$ cat src/rtl/logic_cluster_k_if.sv
// logic_cluster_k_if: cluster config/data bus; optional ce under LOGIC_CLUSTER_CE_EN
interface logic_cluster_k_if #(
  parameter int NUM_BLE    = 4,
  parameter int NUM_INPUTS = 10
);
  logic                  prog_en;
  logic                  prog_in;
  logic [NUM_INPUTS-1:0] in;
`ifdef LOGIC_CLUSTER_CE_EN
  logic                  ce;
`endif
  logic [NUM_BLE-1:0]    out;
  logic                  prog_out;
  logic                  cfg_valid;
  logic                  cfg_err;
`ifdef LOGIC_CLUSTER_CE_EN
  modport master (output prog_en, prog_in, in, ce, input out, prog_out, cfg_valid, cfg_err);
  modport slave  (input prog_en, prog_in, in, ce, output out, prog_out, cfg_valid, cfg_err);
`else
  modport master (output prog_en, prog_in, in, input out, prog_out, cfg_valid, cfg_err);
  modport slave  (input prog_en, prog_in, in, output out, prog_out, cfg_valid, cfg_err);
`endif
endinterface

$ cat src/rtl/logic_cluster_k.sv
// logic_cluster_k: serially configured K-LUT cluster; BLE flop enable via LOGIC_CLUSTER_CE_EN
module logic_cluster_k #(
  parameter int NUM_BLE    = 4,
  parameter int NUM_INPUTS = 10,
  parameter int LUT_K      = 4
) (
  input logic             clk,
  input logic             rst_n,
  logic_cluster_k_if.slave bus
);
  localparam int SRC      = NUM_INPUTS + NUM_BLE;
  localparam int SEL_W    = $clog2(SRC);
  localparam int SRC_P    = 1 << SEL_W;
  localparam int TT_BITS  = 1 << LUT_K;
  localparam int BLE_BITS = TT_BITS + 1 + LUT_K * SEL_W;
  localparam int CFG_BITS = NUM_BLE * BLE_BITS;
  localparam int CNT_W    = $clog2(CFG_BITS + 2);
  typedef enum logic [1:0] {UNCFG, LOAD, RUN, ERR} state_t;
  state_t state, state_nx;
  logic [CFG_BITS-1:0] cfg;
  logic [CNT_W-1:0]    bit_cnt;
  logic [NUM_BLE-1:0]  ff, lut, out_v;
  logic [SRC_P-1:0]    src;
  logic                run;
  assign run = state == RUN;
  // configuration chain shifts regardless of state/ce and survives reset for readback
  always_ff @(posedge clk)
    if (bus.prog_en) cfg <= {bus.prog_in, cfg[CFG_BITS-1:1]};
  assign bus.prog_out = cfg[0];
  // next state: any shift means loading; a finished load is judged by its length
  always_comb begin
    state_nx = state;
    if (bus.prog_en) state_nx = LOAD;
    else if (state == LOAD) state_nx = (bit_cnt == CNT_W'(CFG_BITS)) ? RUN : ERR;
  end
  // state, saturating load length counter and registered status decodes
  always_ff @(posedge clk or negedge rst_n)
    if (!rst_n) begin
      state     <= UNCFG;
      bit_cnt   <= '0;
      bus.cfg_valid <= 1'b0;
      bus.cfg_err   <= 1'b0;
    end else begin
      state         <= state_nx;
      bus.cfg_valid <= state_nx == RUN;
      bus.cfg_err   <= state_nx == ERR;
      if (bus.prog_en)
        bit_cnt <= (state != LOAD) ? CNT_W'(1) :
                   (bit_cnt == CNT_W'(CFG_BITS + 1)) ? bit_cnt : bit_cnt + 1'b1;
    end
  // mux sources: inputs, then flop feedback, unused codes read as 0
  always_comb begin
    src = '0;
    src[SRC-1:0] = {ff, bus.in};
  end
  for (genvar i = 0; i < NUM_BLE; i++) begin : g_ble
    logic [BLE_BITS-1:0] b;
    logic [TT_BITS-1:0]  tt;
    logic [LUT_K-1:0]    li;
    assign b  = cfg[i*BLE_BITS +: BLE_BITS];
    assign tt = b[TT_BITS-1:0];
    for (genvar j = 0; j < LUT_K; j++) begin : g_in
      assign li[j] = src[b[TT_BITS+1+j*SEL_W +: SEL_W]];
    end
    assign lut[i]   = tt[li];
    assign out_v[i] = run && (b[TT_BITS] ? ff[i] : lut[i]);
  end
  assign bus.out = out_v;
  // BLE flops run only in RUN; held at 0 elsewhere so each RUN starts clean
  always_ff @(posedge clk or negedge rst_n)
    if (!rst_n) ff <= '0;
    else if (!run) ff <= '0;
`ifdef LOGIC_CLUSTER_CE_EN
    else if (bus.ce) ff <= lut;
`else
    else ff <= lut;
`endif
endmodule

$ cat src/flat_wrapper.sv
// flat-port wrapper written by rule: the top's interface ports become plain ports
module logic_cluster_k_flat 
#(
  parameter int NUM_BLE    = 4,
  parameter int NUM_INPUTS = 10,
  parameter int LUT_K      = 4
)
  (clk, rst_n, bus_prog_en, bus_prog_in, bus_in, bus_out, bus_prog_out, bus_cfg_valid, bus_cfg_err);
  logic_cluster_k_if #(.NUM_BLE(NUM_BLE), .NUM_INPUTS(NUM_INPUTS)) bus_i ();
  input logic clk;
  input logic rst_n;
  input wire logic [$bits(bus_i.prog_en)-1:0] bus_prog_en;
  input wire logic [$bits(bus_i.prog_in)-1:0] bus_prog_in;
  input wire logic [$bits(bus_i.in)-1:0] bus_in;
  output wire logic [$bits(bus_i.out)-1:0] bus_out;
  output wire logic [$bits(bus_i.prog_out)-1:0] bus_prog_out;
  output wire logic [$bits(bus_i.cfg_valid)-1:0] bus_cfg_valid;
  output wire logic [$bits(bus_i.cfg_err)-1:0] bus_cfg_err;
  assign bus_i.prog_en = bus_prog_en;
  assign bus_i.prog_in = bus_prog_in;
  assign bus_i.in = bus_in;
  assign bus_out = bus_i.out;
  assign bus_prog_out = bus_i.prog_out;
  assign bus_cfg_valid = bus_i.cfg_valid;
  assign bus_cfg_err = bus_i.cfg_err;
  logic_cluster_k #(.NUM_BLE(NUM_BLE), .NUM_INPUTS(NUM_INPUTS), .LUT_K(LUT_K)) u_core (.clk(clk), .rst_n(rst_n), .bus(bus_i));
endmodule
$ cat config.mk
export PLATFORM = ihp-sg13g2
export DESIGN_NAME = logic_cluster_k_flat
export DESIGN_NICKNAME = d
export VERILOG_FILES = /design/src/rtl/logic_cluster_k_if.sv /design/src/rtl/logic_cluster_k.sv /design/src/flat_wrapper.sv
export SDC_FILE = /design/constraint.sdc
export NUM_CORES = 1
export LEC_CHECK = 0
export ABC_AREA = 1
export BUFFER_PORTS_ARGS = -buffer_cell sg13g2_buf_4
export CORE_ASPECT_RATIO = 0.75
export CORE_MARGIN = 30
export CORE_UTILIZATION = 51
export DETAILED_ROUTE_END_ITERATION = 12
export PLACE_DENSITY = 0.69
export SLEW_MARGIN = 0
export SYNTH_ARGS = -nofsm -noshare
export SYNTH_HDL_FRONTEND = slang
export SYNTH_SLANG_ARGS = --single-unit
$ cat constraint.sdc
create_clock -name clk -period 1.6 [get_ports clk]
set_clock_uncertainty 0.05 [all_clocks]
set_input_delay 0 -clock clk [delete_from_list [all_inputs] [get_ports clk]]
set_output_delay 0 -clock clk [all_outputs]
set_load 0.01 [all_outputs]
==> results of run 1 <==
[synth_stat cells (all sizes together)]
cell,instances
nand2,319
o21ai,192
nand3,190
inv,171
dfrbpq,148
buf,87
a21oi,77
nor2,24
nand4,17
nor2b,12
nand3b,2
nor3,2
a21o,1
a22oi,1
and2,1
nand2b,1
tiehi,1
[routing by layer]
metal,up-vias,global-route usage,part of all wire
Metal1,4535,-,-
Metal2,3724,0.163,0.49
Metal3,183,0.131,0.49
Metal4,2,0,0.025
Metal5,-,0,0.00012
[state kept, by name, indices dropped and copies added, names as in the netlist]
register	flops
u_core.cfg	132
u_core.bit_cnt	8
u_core.ff	4
u_core.state	2
u_core.bus.cfg_err	1
u_core.bus.cfg_valid	1
[cells by family after synthesis]
group / count (synthesis) / synth area share
other: 1 / 0.000428
AND/OR/NAND/NOR: 568 / 0.276
flip-flops: 148 / 0.427
buffers and inverters: 258 / 0.151
AO/OA/AOI/OAI: 271 / 0.145
[per-stage QoR]
step	instances	util	hold slack (ns)
6_report	1495	0.600	0.126
4_1_cts	1491	0.597	0.0949
5_1_grt	1495	0.600	0.0845
3_3_place_gp	1400	0.537	0.124
2_1_floorplan	1377	-	0.0470
3_5_place_dp	1400	0.537	0.126
[power groups by stage]
stage,Sequential (mW),Combinational (mW),Clock [mW]
2_1_floorplan,5.93,2.06,0
3_3_place_gp,6.13,2.14,0
3_5_place_dp,6.14,2.17,0
4_1_cts,6.11,2.35,4.34
5_1_grt,6.17,2.71,4.53
6_report,6.12,2.40,4.29
[repair_timing]
action | in CTS | in global routing
pin swaps | 25 | 21
setup buffers | 27 | 9
resized for setup | 32 | 12
hold buffers | 3 | 0
cloned | 0 | 0
endpoints found under the setup margin | 4 | 6
hold endpoints to repair | 29 | 0
[cells in the final DEF, fill, tap and decap left out, types with 4 or more instances in the layout]
cell type    n
dfrbpq_1   134
dfrbpq_2    14
buf_2       18
inv_4        8
inv_2       19
nor2_2       4
nand2_1    291
inv_8       11
nand4_1     17
buf_8       39
nand2_2     28
buf_4       23
o21ai_1    192
inv_1      145
buf_1       93
nor2_1      20
a21oi_1     76
nor2b_1      6
buf_16      17
nand3_1    190
nor2b_2      6
tiehi      132
[how the worst max path moves through the flow]
stage / to / slack (ns) / cells past startpoint
3_5_place_dp: u_core.ff[0] / 0.06 / 12
5_1_grt: bus_out[3] / -0.38 / 14
6_report: bus_out[3] / -0.21 / 14
4_1_cts: bus_out[3] / -0.20 / 14
2_1_floorplan: u_core.ff[3] / 0.34 / 14
3_3_place_gp: u_core.ff[0] / 0.05 / 12
[worst max-delay path: stages (launching register included)]
cell	delay [ns]
dfrbpq_1	0.22
inv_4	0.09
buf_2	0.10
nand2_1	0.04
nand3_1	0.09
nand2_1	0.05
nand4_1	0.16
nand2_2	0.10
nand3_1	0.10
nand3_1	0.05
nand3_1	0.12
nand2_2	0.07
nor2b_2	0.03
nor2b_2	0.06
buf_8	0.08
[cell type report]
class	instances	area, um2	area share
tie cells	132	958	0.0490
clock buffers	49	1500	0.0770
clock inverters	12	65.3	0.00334
repair buffers	144	1410	0.0721
multi-input cells	839	7180	0.367
inverters	171	1150	0.0588
flip-flops and latches	148	7280	0.372
==> results.md, run 1 <==
* Wire per inst at 21.6 um
* Post-DP Area at 0.0175 mm2
* Placement Setup Slack at 0.0566 ns
* R2R Setup Slk at 0.12 ns
* Clock power share at 0.335
* Initial antenna violation count at 0
* Fill count at 1790
* Internal Power at 9.66 mW
* Worst r2r dst: u_core.ff[3]
* PortBufs at 20
* Failing checks: max-fanout violations, negative setup slack
* CP startpoint kind: flop
* CTS root buffer: buf_8
* H-tree levels at 5
* Final GP Congestion at 0.475
* FP Rows at 41
* Net Sw Power at 3.15 mW
* Syn_area_per_cell at 13.6 um2
* Sw Ratio at 0.246
* DRT Metal2 WL at 15700 um
* CP Capture Type: output pin
* Initial Util at 0.521
* Largest net degree at the start of global routing at 17
* Synth top area cells: dfrbpq_1, nand2_1, o21ai_1, nand3_1, inv_1
* CTS buffer count at 49
* Critical path arrival at 1.76 ns
* Period utilization at 1.13
* Sequential fraction of design power at 0.478
* Synth top area share at 0.427
* Worst skew pair latency at 0.38 ns
* CP required at 1.55 ns
* Crit. Startpoint: u_core.ff[1]
* Post-route setup TNS at -0.668 ns
* Worst r2r src: u_core.ff[1]
* Die height at 218 um
* Power Dens Cells at 656 mW/mm2
* N_diodes at 0
* Design Power at 12.8 mW
* Crit Path Category: reg2out
* Max-cap viol count at 0
* Synth area leader: dfrbpq_1
* Headroom to the max-slew limit at 0.871
* 1st-pass router iterations at 5
* Cell Area, Synth at 0.0170 mm2
* Slew of the pin with the lowest slew margin at 0.323 ns
* Comb power frac at 0.187
* Static leakage at 924 nW
* Fin. Hold Viols at 0
* YS warnings at 1
* Post-route ant nets at 0
* Worst-path clk slew at 0.03 ns
* Metal3 wire len at 15700 um
* Worst Slack Setup Final at -0.205 ns
* Synth cell types at 27
* Max frequency at 554 MHz
* Peak VDD IR at 19.7 mV
* First-pass GRT wire length at 51800 um
* Clk sinks at 148
* Die footprint at 0.0590 mm2
* Metal4 Wirelength at 820 um
* I/O Pins at 21
* Sequential fraction of the synthesis area at 0.427
* # setup viols final at 4
* Critical Path Fanout Max at 8
* Max-fanout violation count at 1
* Post-DP HPWL at 23700 um
* Status: complete, but fails checks
* Core ar. at 0.0326 mm2
* Vias per inst at 5.65
* Design area at 0.0195 mm2
* Clock Path Buffers at 3
* Initial DRC count at 432
* GRT Residual Overflow at 0
* Reg2Reg Depth at 12
* Ratio of cells with drive above 1 in the final layout at 0.126
* Vias in the first global route at 8394
* Drc violations at 0
* WL final at 32300 um
* RSZ-0062 raised after global routing: yes
* Minimum clock period at 1.81 ns
* Vias at 8444
* Worst hold path type: in2async
* Chip Width at 271 um
* Pins Over Slew Limit at 0
* Syn-to-layout area delta at 15.1%
* Fin nets at 1499
* Tap cell count at 0
* GRT Total Usage at 0.0729
* #FFs+latches synth at 148
* Cells after Synth at 1246
* Clock tree from TritonCTS: built
Power figures use the tool's default switching activity.
==> inputs of run 2 (changes only) <==
Settings changed: REMOVE_ABC_BUFFERS from default to 1.
==> run 2 against run 1 <==
Net effect:
- the run still ends with max-fanout violations, negative setup slack unresolved
- combinational power up 6%
- core utilization up 0.78 points
- sequential power about the same
- non-clock buffer count is 14 higher
- clock power is 0.9% higher
- hold slack better by 0.026 ns
- highest routed layer unchanged
==> results.md, run 2 (synthesized netlist as in run 1, its figures left out) <==
* Clock Path Buffers at 3 (unchanged)
* H-tree levels at 5 (unchanged)
* Worst Slack Setup Final at -0.272 ns (-0.0664 ns)
* Worst skew pair latency at 0.37 ns (about the same)
* Critical path arrival at 2.05 ns (+0.29 ns)
* Syn-to-layout area delta at 16.6%
* Clock power share at 0.333 (-0.002)
* Final GP Congestion at 0.475 (+0.11%)
* Fill count at 1791 (+0.056%)
* Period utilization at 1.17 (+0.0415)
* I/O Pins at 21 (unchanged)
* Power Dens Cells at 657 mW/mm2 (+0.13%)
* Register area at 0.00728 mm2 (about the same)
* N_diodes at 0 (unchanged)
* RSZ-0062 raised after global routing: yes
* First-pass GRT wire length at 52800 um (+1.8%)
* CTS buffer count at 49 (unchanged)
* Largest regs: u_core.cfg: 132 flops, u_core.bit_cnt: 8 flops, u_core.ff: 4 flops
* Worst hold path type: in2async
* GRT Total Usage at 0.0745 (+0.00163)
* Die height at 218 um (unchanged)
* Final Non-Filler Cells at 1509 (+0.94%)
* Max-cap viol count at 0 (unchanged)
* Crit. Startpoint: u_core.cfg[25]
* Internal Power at 9.75 mW (+0.91%)
* Die footprint at 0.0590 mm2 (unchanged)
* PortBufs at 20 (unchanged)
* FP Rows at 41 (unchanged)
* Post-DP HPWL at 24100 um (+1.5%)
* Pins Over Slew Limit at 0 (unchanged)
* Vias per inst at 5.78 (+2.4%)
* Wire per inst at 22.2 um (+2.7%)
* Worst-path clk slew at 0.03 ns (about the same)
* Worst r2r src: u_core.cfg[25]
* Max FFs per register at 132 (unchanged)
* Commonest non-fill, non-tap cell in the layout: nand2_1
* Hold_ws at 0.153 ns (+0.0265 ns)
* Initial antenna violation count at 0 (unchanged)
* Net Sw Power at 3.24 mW (+3.0%)
* Peak VDD IR at 15.3 mV (-22%)
* Ratio of cells with drive above 1 in the final layout at 0.135 (+0.00877)
* Max-fanout violation count at 1 (unchanged)
* Core ar. at 0.0326 mm2 (unchanged)
* Tap cell count at 0 (unchanged)
* Drc violations at 0 (unchanged)
* Post-route setup TNS at -1.06 ns (-0.390 ns)
* Comb power frac at 0.197 (+0.010)
* Vias at 8724 (+3.3%)
* Initial DRC count at 568 (+31%)
* Minimum clock period at 1.87 ns (+0.0664 ns)
* Sw Ratio at 0.250 (+0.00385)
* GRT Residual Overflow at 0 (unchanged)
* CP required at 1.78 ns (+0.23 ns)
* Design Power at 13.0 mW (+1.4%)
* Reg2Reg Depth at 18 (+6)
* Post-route ant nets at 0 (unchanged)
* Fin nets at 1513 (+0.93%)
* Failing checks: max-fanout violations, negative setup slack
* CTS root buffer: buf_8
* Max frequency at 534 MHz (-3.5%)
* Commonest cells after routing, fill and taps aside: nand2_1, o21ai_1, nand3_1
* Placed Cells incl. Taps at 1398 (-0.14%)
* R2R Setup Slk at -0.27 ns (-0.39 ns)
* Clk sinks at 148 (unchanged)
* 1st-pass router iterations at 5 (unchanged)
* Biggest register: u_core.cfg
* Clock tree from TritonCTS: built
* Worst r2r dst: u_core.ff[0]
* Static leakage at 910 nW (-1.5%)
* Layout Utilization at 0.607 (+0.00780)
* Chip Width at 271 um (unchanged)
* Sequential fraction of design power at 0.471 (-0.007)
* Slew of the pin with the lowest slew margin at 0.304 ns (-0.0185 ns)
* Fin. Hold Viols at 0 (unchanged)
* WL final at 33500 um (+3.7%)
* Largest net degree at the start of global routing at 17 (unchanged)
* CP startpoint kind: flop
* Critical Path Fanout Max at 7 (-1)
* Initial Util at 0.521 (unchanged)
* Crit Path Category: reg2reg
* CP Capture Type: flop
* # setup viols final at 5 (+1)
* Multi-input logic area at 0.00721 mm2 (+0.45%)
* Status: complete, but fails checks
* Headroom to the max-slew limit at 0.879 (+0.00739)
* Vias in the first global route at 8348 (-0.55%)
==> run 2: timing repair <==
| action | in CTS | in global routing |
|---|---|---|
| hold buffers | 4 | 0 |
| gates resized for setup | 27 | 40 |
| setup endpoints to repair | 7 | 6 |
| setup buffers | 31 | 27 |
| endpoints found under the hold margin | 22 | 0 |
| pin swaps | 13 | 38 |
==> run 2: power groups by stage <==
stage	combinational, mW	sequential, mW	clock [mW]
finish	2.55	6.11	4.33
global route	2.87	6.17	4.55
CTS	2.35	6.10	4.37
detailed placement	2.19	6.13	0
global placement	2.15	6.12	0
floorplan	1.54	6.04	0
==> run 2: area by class of cell <==
class,instances,share of cell area
clock buffers,49,0.0760
repair buffers,158,0.0816
flip-flops and latches,148,0.368
tie cells,132,0.0484
multi-input cells,839,0.364
inverters,171,0.0586
clock inverters,12,0.00330
==> run 2: worst max path at each step <==
| stage | end | slack, ns | cells past startpoint |
|---|---|---|---|
| after floorplan | u_core.ff[3] | 0.25 | 11 |
| after global placement | u_core.ff[1] | -0.03 | 11 |
| after detailed placement | u_core.ff[1] | -0.07 | 11 |
| after CTS | bus_out[1] | -0.23 | 15 |
| after global routing | bus_out[3] | -0.39 | 15 |
| final | u_core.ff[0] | -0.27 | 18 |
==> run 2: per-layer routing <==
layer / up-vias / GRT usage / wire length [um]
Metal5: - / 0 / 52
Metal1: 4565 / - / -
Metal4: 7 / 0.000580 / 1490
Metal3: 287 / 0.132 / 15800
Metal2: 3865 / 0.168 / 16100
==> run 2: per-stage QoR <==
stage	cell area [um2]	setup WS (ns)
floorplan	16500	0.245
global placement	17500	-0.0333
global route	19800	-0.388
CTS	19400	-0.228
detailed placement	17500	-0.0657
finish	19800	-0.272
==> run 2: worst max-delay path: stages (launching register included) <==
cell and delay, ns:
dfrbpq_2 0.24, inv_4 0.06, a21oi_1 0.09, a21oi_1 0.09, nand3_1 0.06, buf_4 0.11
nand2_2 0.13, inv_2 0.06, nand3_1 0.09, nand3_1 0.08, nand3_1 0.13, buf_1 0.10
buf_1 0.06, buf_1 0.06, buf_1 0.06, buf_1 0.07, buf_1 0.06, buf_1 0.06
a21oi_1 0.07
==> inputs of run 3 (changes only) <==
Settings changed: TNS_END_PERCENT from default to 100.
Clock period 1.6 ns to 2.1 ns, I/O delays scaled along.
==> run 3 against run 2 <==
Net effect:
- the flow finishes with violations (max-fanout violations)
- non-clock buffer count decreased by 58
- critical path type is now reg2out
- core utilization fell by 2.4 points
- sequential cell count stayed put
==> results.md, run 3 (synthesized netlist as in run 1, its figures left out) <==
* Status: complete, but fails checks
* Failing checks: max-fanout violations
* Max-fanout violation count at 1 (unchanged)
* Worst r2r dst: u_core.ff[2]
* Slew of the pin with the lowest slew margin at 0.410 ns (+0.106 ns)
* WL final at 31700 um (-5.2%)
* I/O Pins at 21 (unchanged)
* Critical path arrival at 1.88 ns (-0.17 ns)
* H-tree levels at 5 (unchanged)
* Crit Path Category: reg2out
* Die footprint at 0.0590 mm2 (unchanged)
* Clk sinks at 148 (unchanged)
* Wire per inst at 21.9 um (-1.4%)
* Ratio of cells with drive above 1 in the final layout at 0.102 (-0.0325)
* Layout Utilization at 0.583 (-0.0242)
* Worst-path clk slew at 0.03 ns (about the same)
* Chip Width at 271 um (unchanged)
* # setup viols final at 0 (-5)
* Reg2Reg Depth at 11 (-7)
* Post-DP HPWL at 23500 um (-2.6%)
* Max-cap viol count at 0 (unchanged)
* Crit. Startpoint: u_core.ff[2]
* Period utilization at 0.918
* Worst Setup EP: bus_out[2]
* Static leakage at 943 nW (+3.6%)
* Headroom to the max-slew limit at 0.836 (-0.0421)
* Biggest register: u_core.cfg
* Commonest cells after routing, fill and taps aside: nand2_1, o21ai_1, nand3_1
* Tap cell count at 0 (unchanged)
* Drc violations at 0 (unchanged)
* RSZ-0062 raised after global routing: yes
* Largest net degree at the start of global routing at 17 (unchanged)
* Metal3 wire len at 15800 um (about the same)
* Power Dens Cells at 506 mW/mm2 (-23%)
* Slowest Stage Delay on Critical Path at 0.26 ns (+0.02 ns)
* FP Rows at 41 (unchanged)
* Critical Path Fanout Max at 8 (+1)
* Clock tree from TritonCTS: built
* Syn-to-layout area delta at 12.0%
* Pins Over Slew Limit at 0 (unchanged)
* Grt Metal4 use at 0 (-0.000580)
* Net Sw Power at 2.36 mW (-27%)
* Metal4 Wirelength at 1140 um (-23%)
* Most common cell on crit path: nand3_1
* CP Capture Type: output pin
* Sw Ratio at 0.246 (-0.00394)
* Max FFs per register at 132 (unchanged)
* CTS root buffer: buf_8
* Worst Slack Setup Final at 0.171 ns (+0.443 ns)
* GRT Residual Overflow at 0 (unchanged)
* Clock Path Buffers at 3 (unchanged)
* Post-route ant nets at 0 (unchanged)
* Comb power frac at 0.174 (-0.023)
* CP max stage cell: dfrbpq_2
* 1st-pass router iterations at 4 (-1)
* Max frequency at 519 MHz
* Initial DRC count at 421 (-26%)
* Crit-path cells: inv_2, o21ai_1, a21oi_1, nand2_2, buf_1, nand2_2, nand2_1, nand3_1, nand3_1, nand3_1, nand2_1, nor2_1, nor2b_2, buf_4
* Die height at 218 um (unchanged)
* Internal Power at 7.25 mW (-26%)
* Fin nets at 1455 (-3.8%)
* Largest regs: u_core.cfg: 132 flops, u_core.bit_cnt: 8 flops, u_core.ff: 4 flops
* Peak VDD IR at 24.2 mV (+58%)
* PortBufs at 20 (unchanged)
* Worst r2r src: u_core.ff[2]
* N_diodes at 0 (unchanged)
* Worst skew pair latency at 0.37 ns (about the same)
* CP startpoint kind: flop
* Placement Setup Slack at 0.408 ns (+0.474 ns)
* Vias per inst at 5.77 (-0.22%)
* Design Power at 9.61 mW (-26%)
* Design area at 0.0190 mm2 (-4.0%)
* R2R Setup Slk at 0.52 ns (+0.79 ns)
* DRT Metal2 WL at 14800 um (-8.4%)
* CTS buffer count at 49 (unchanged)
* Grt peak-use layer: Metal2
* Core ar. at 0.0326 mm2 (unchanged)
* CP required at 2.05 ns (+0.27 ns)
* Metal2 usage at 0.155 (-0.0134)
* Hold_ws at 0.134 ns (-0.0185 ns)
* First-pass GRT wire length at 51000 um (-3.4%)
* Initial Util at 0.521 (unchanged)
* Vias at 8370 (-4.1%)
* Initial antenna violation count at 0 (unchanged)
* Fin. Hold Viols at 0 (unchanged)
* Vias in the first global route at 8402 (+0.65%)
* Post-DP Area at 0.0173 mm2 (-0.96%)
* GRT Total Usage at 0.0718 (-0.00268)
* Final GP Congestion at 0.489 (+2.9%)
* Sequential fraction of design power at 0.484 (+0.013)
* Minimum clock period at 1.93 ns
* Worst hold path type: in2reg
* Clock power share at 0.342 (+0.009)
* Commonest non-fill, non-tap cell in the layout: nand2_1
* Metal3 usage in global routing at 0.134 (+0.00156)
* Fill count at 1840 (+2.7%)
## run 3: cell types whose count changed in the layout (fill, tap and decap cells not counted), moves of 2 or more
cell	previous run	this run
dfrbpq_2	16	5
nor2_1	20	22
nand2_1	283	296
buf_8	48	34
buf_2	15	4
nor2_2	4	2
buf_1	102	71
dfrbpq_1	132	143
inv_4	8	6
inv_2	18	20
nand2_2	36	23
## run 3: metal layers
metal,vias to the layer above,share of wire
Metal4,4,0.036
Metal2,3703,0.46
Metal1,4446,-
Metal3,217,0.50
Metal5,-,0.0011
## run 3: worst min-delay path by stage
stage | start | end | slack (ns) | cells after the start
6_report | bus_prog_in | u_core.cfg[131] | 0.13 | 4
4_1_cts | bus_prog_in | u_core.cfg[131] | 0.11 | 4
5_1_grt | rst_n | u_core.bus.cfg_err | 0.12 | 2
3_5_place_dp | bus_prog_in | u_core.cfg[131] | 0.12 | 3
2_1_floorplan | bus_prog_en | u_core.state[1] | 0.009 | 1
3_3_place_gp | bus_prog_in | u_core.cfg[131] | 0.12 | 3
## run 3: final cells by class
class                           instances  area, um2  area share
Clock buffer                           49       1500      0.0792
Sequential cell                       148       7260       0.382
Multi-Input combinational cell        839       7150       0.376
Clock inverter                         12       65.3     0.00344
Timing Repair Buffer                  100        929      0.0489
Inverter                              171       1140      0.0600
Tie cell                              132        958      0.0504
## run 3: worst max-delay path, delay by kind of cell (launching register included)
family / cells / cell delay, ns
flops: 1 / 0.26
simple gates: 9 / 0.67
buf+inv: 3 / 0.33
compound gates: 2 / 0.24
## run 3: through the flow
stage | TNS [ns] | instances
5_1_grt | -0.0701 | 1451
3_3_place_gp | 0 | 1383
6_report | 0 | 1451
4_1_cts | 0 | 1447
2_1_floorplan | 0 | 1290
3_5_place_dp | 0 | 1383
## run 3: what timing repair did
| action | 4_1_cts | 5_1_grt |
|---|---|---|
| setup endpoints to repair | 1 | 4 |
| gates resized for setup | 1 | 5 |
| pin swaps | 0 | 0 |
| setup buffers | 0 | 4 |
| hold buffers | 3 | 0 |
| hold endpoints to repair | 17 | 0 |
## run 3: power by group through the flow
stage	Sequential (mW)	Combinational (mW)	Clock, mW
after floorplan	4.61	1.17	0
final	4.65	1.67	3.29
after global placement	4.67	1.60	0
after global routing	4.69	1.89	3.47
after CTS	4.65	1.64	3.33
after detailed placement	4.68	1.62	0
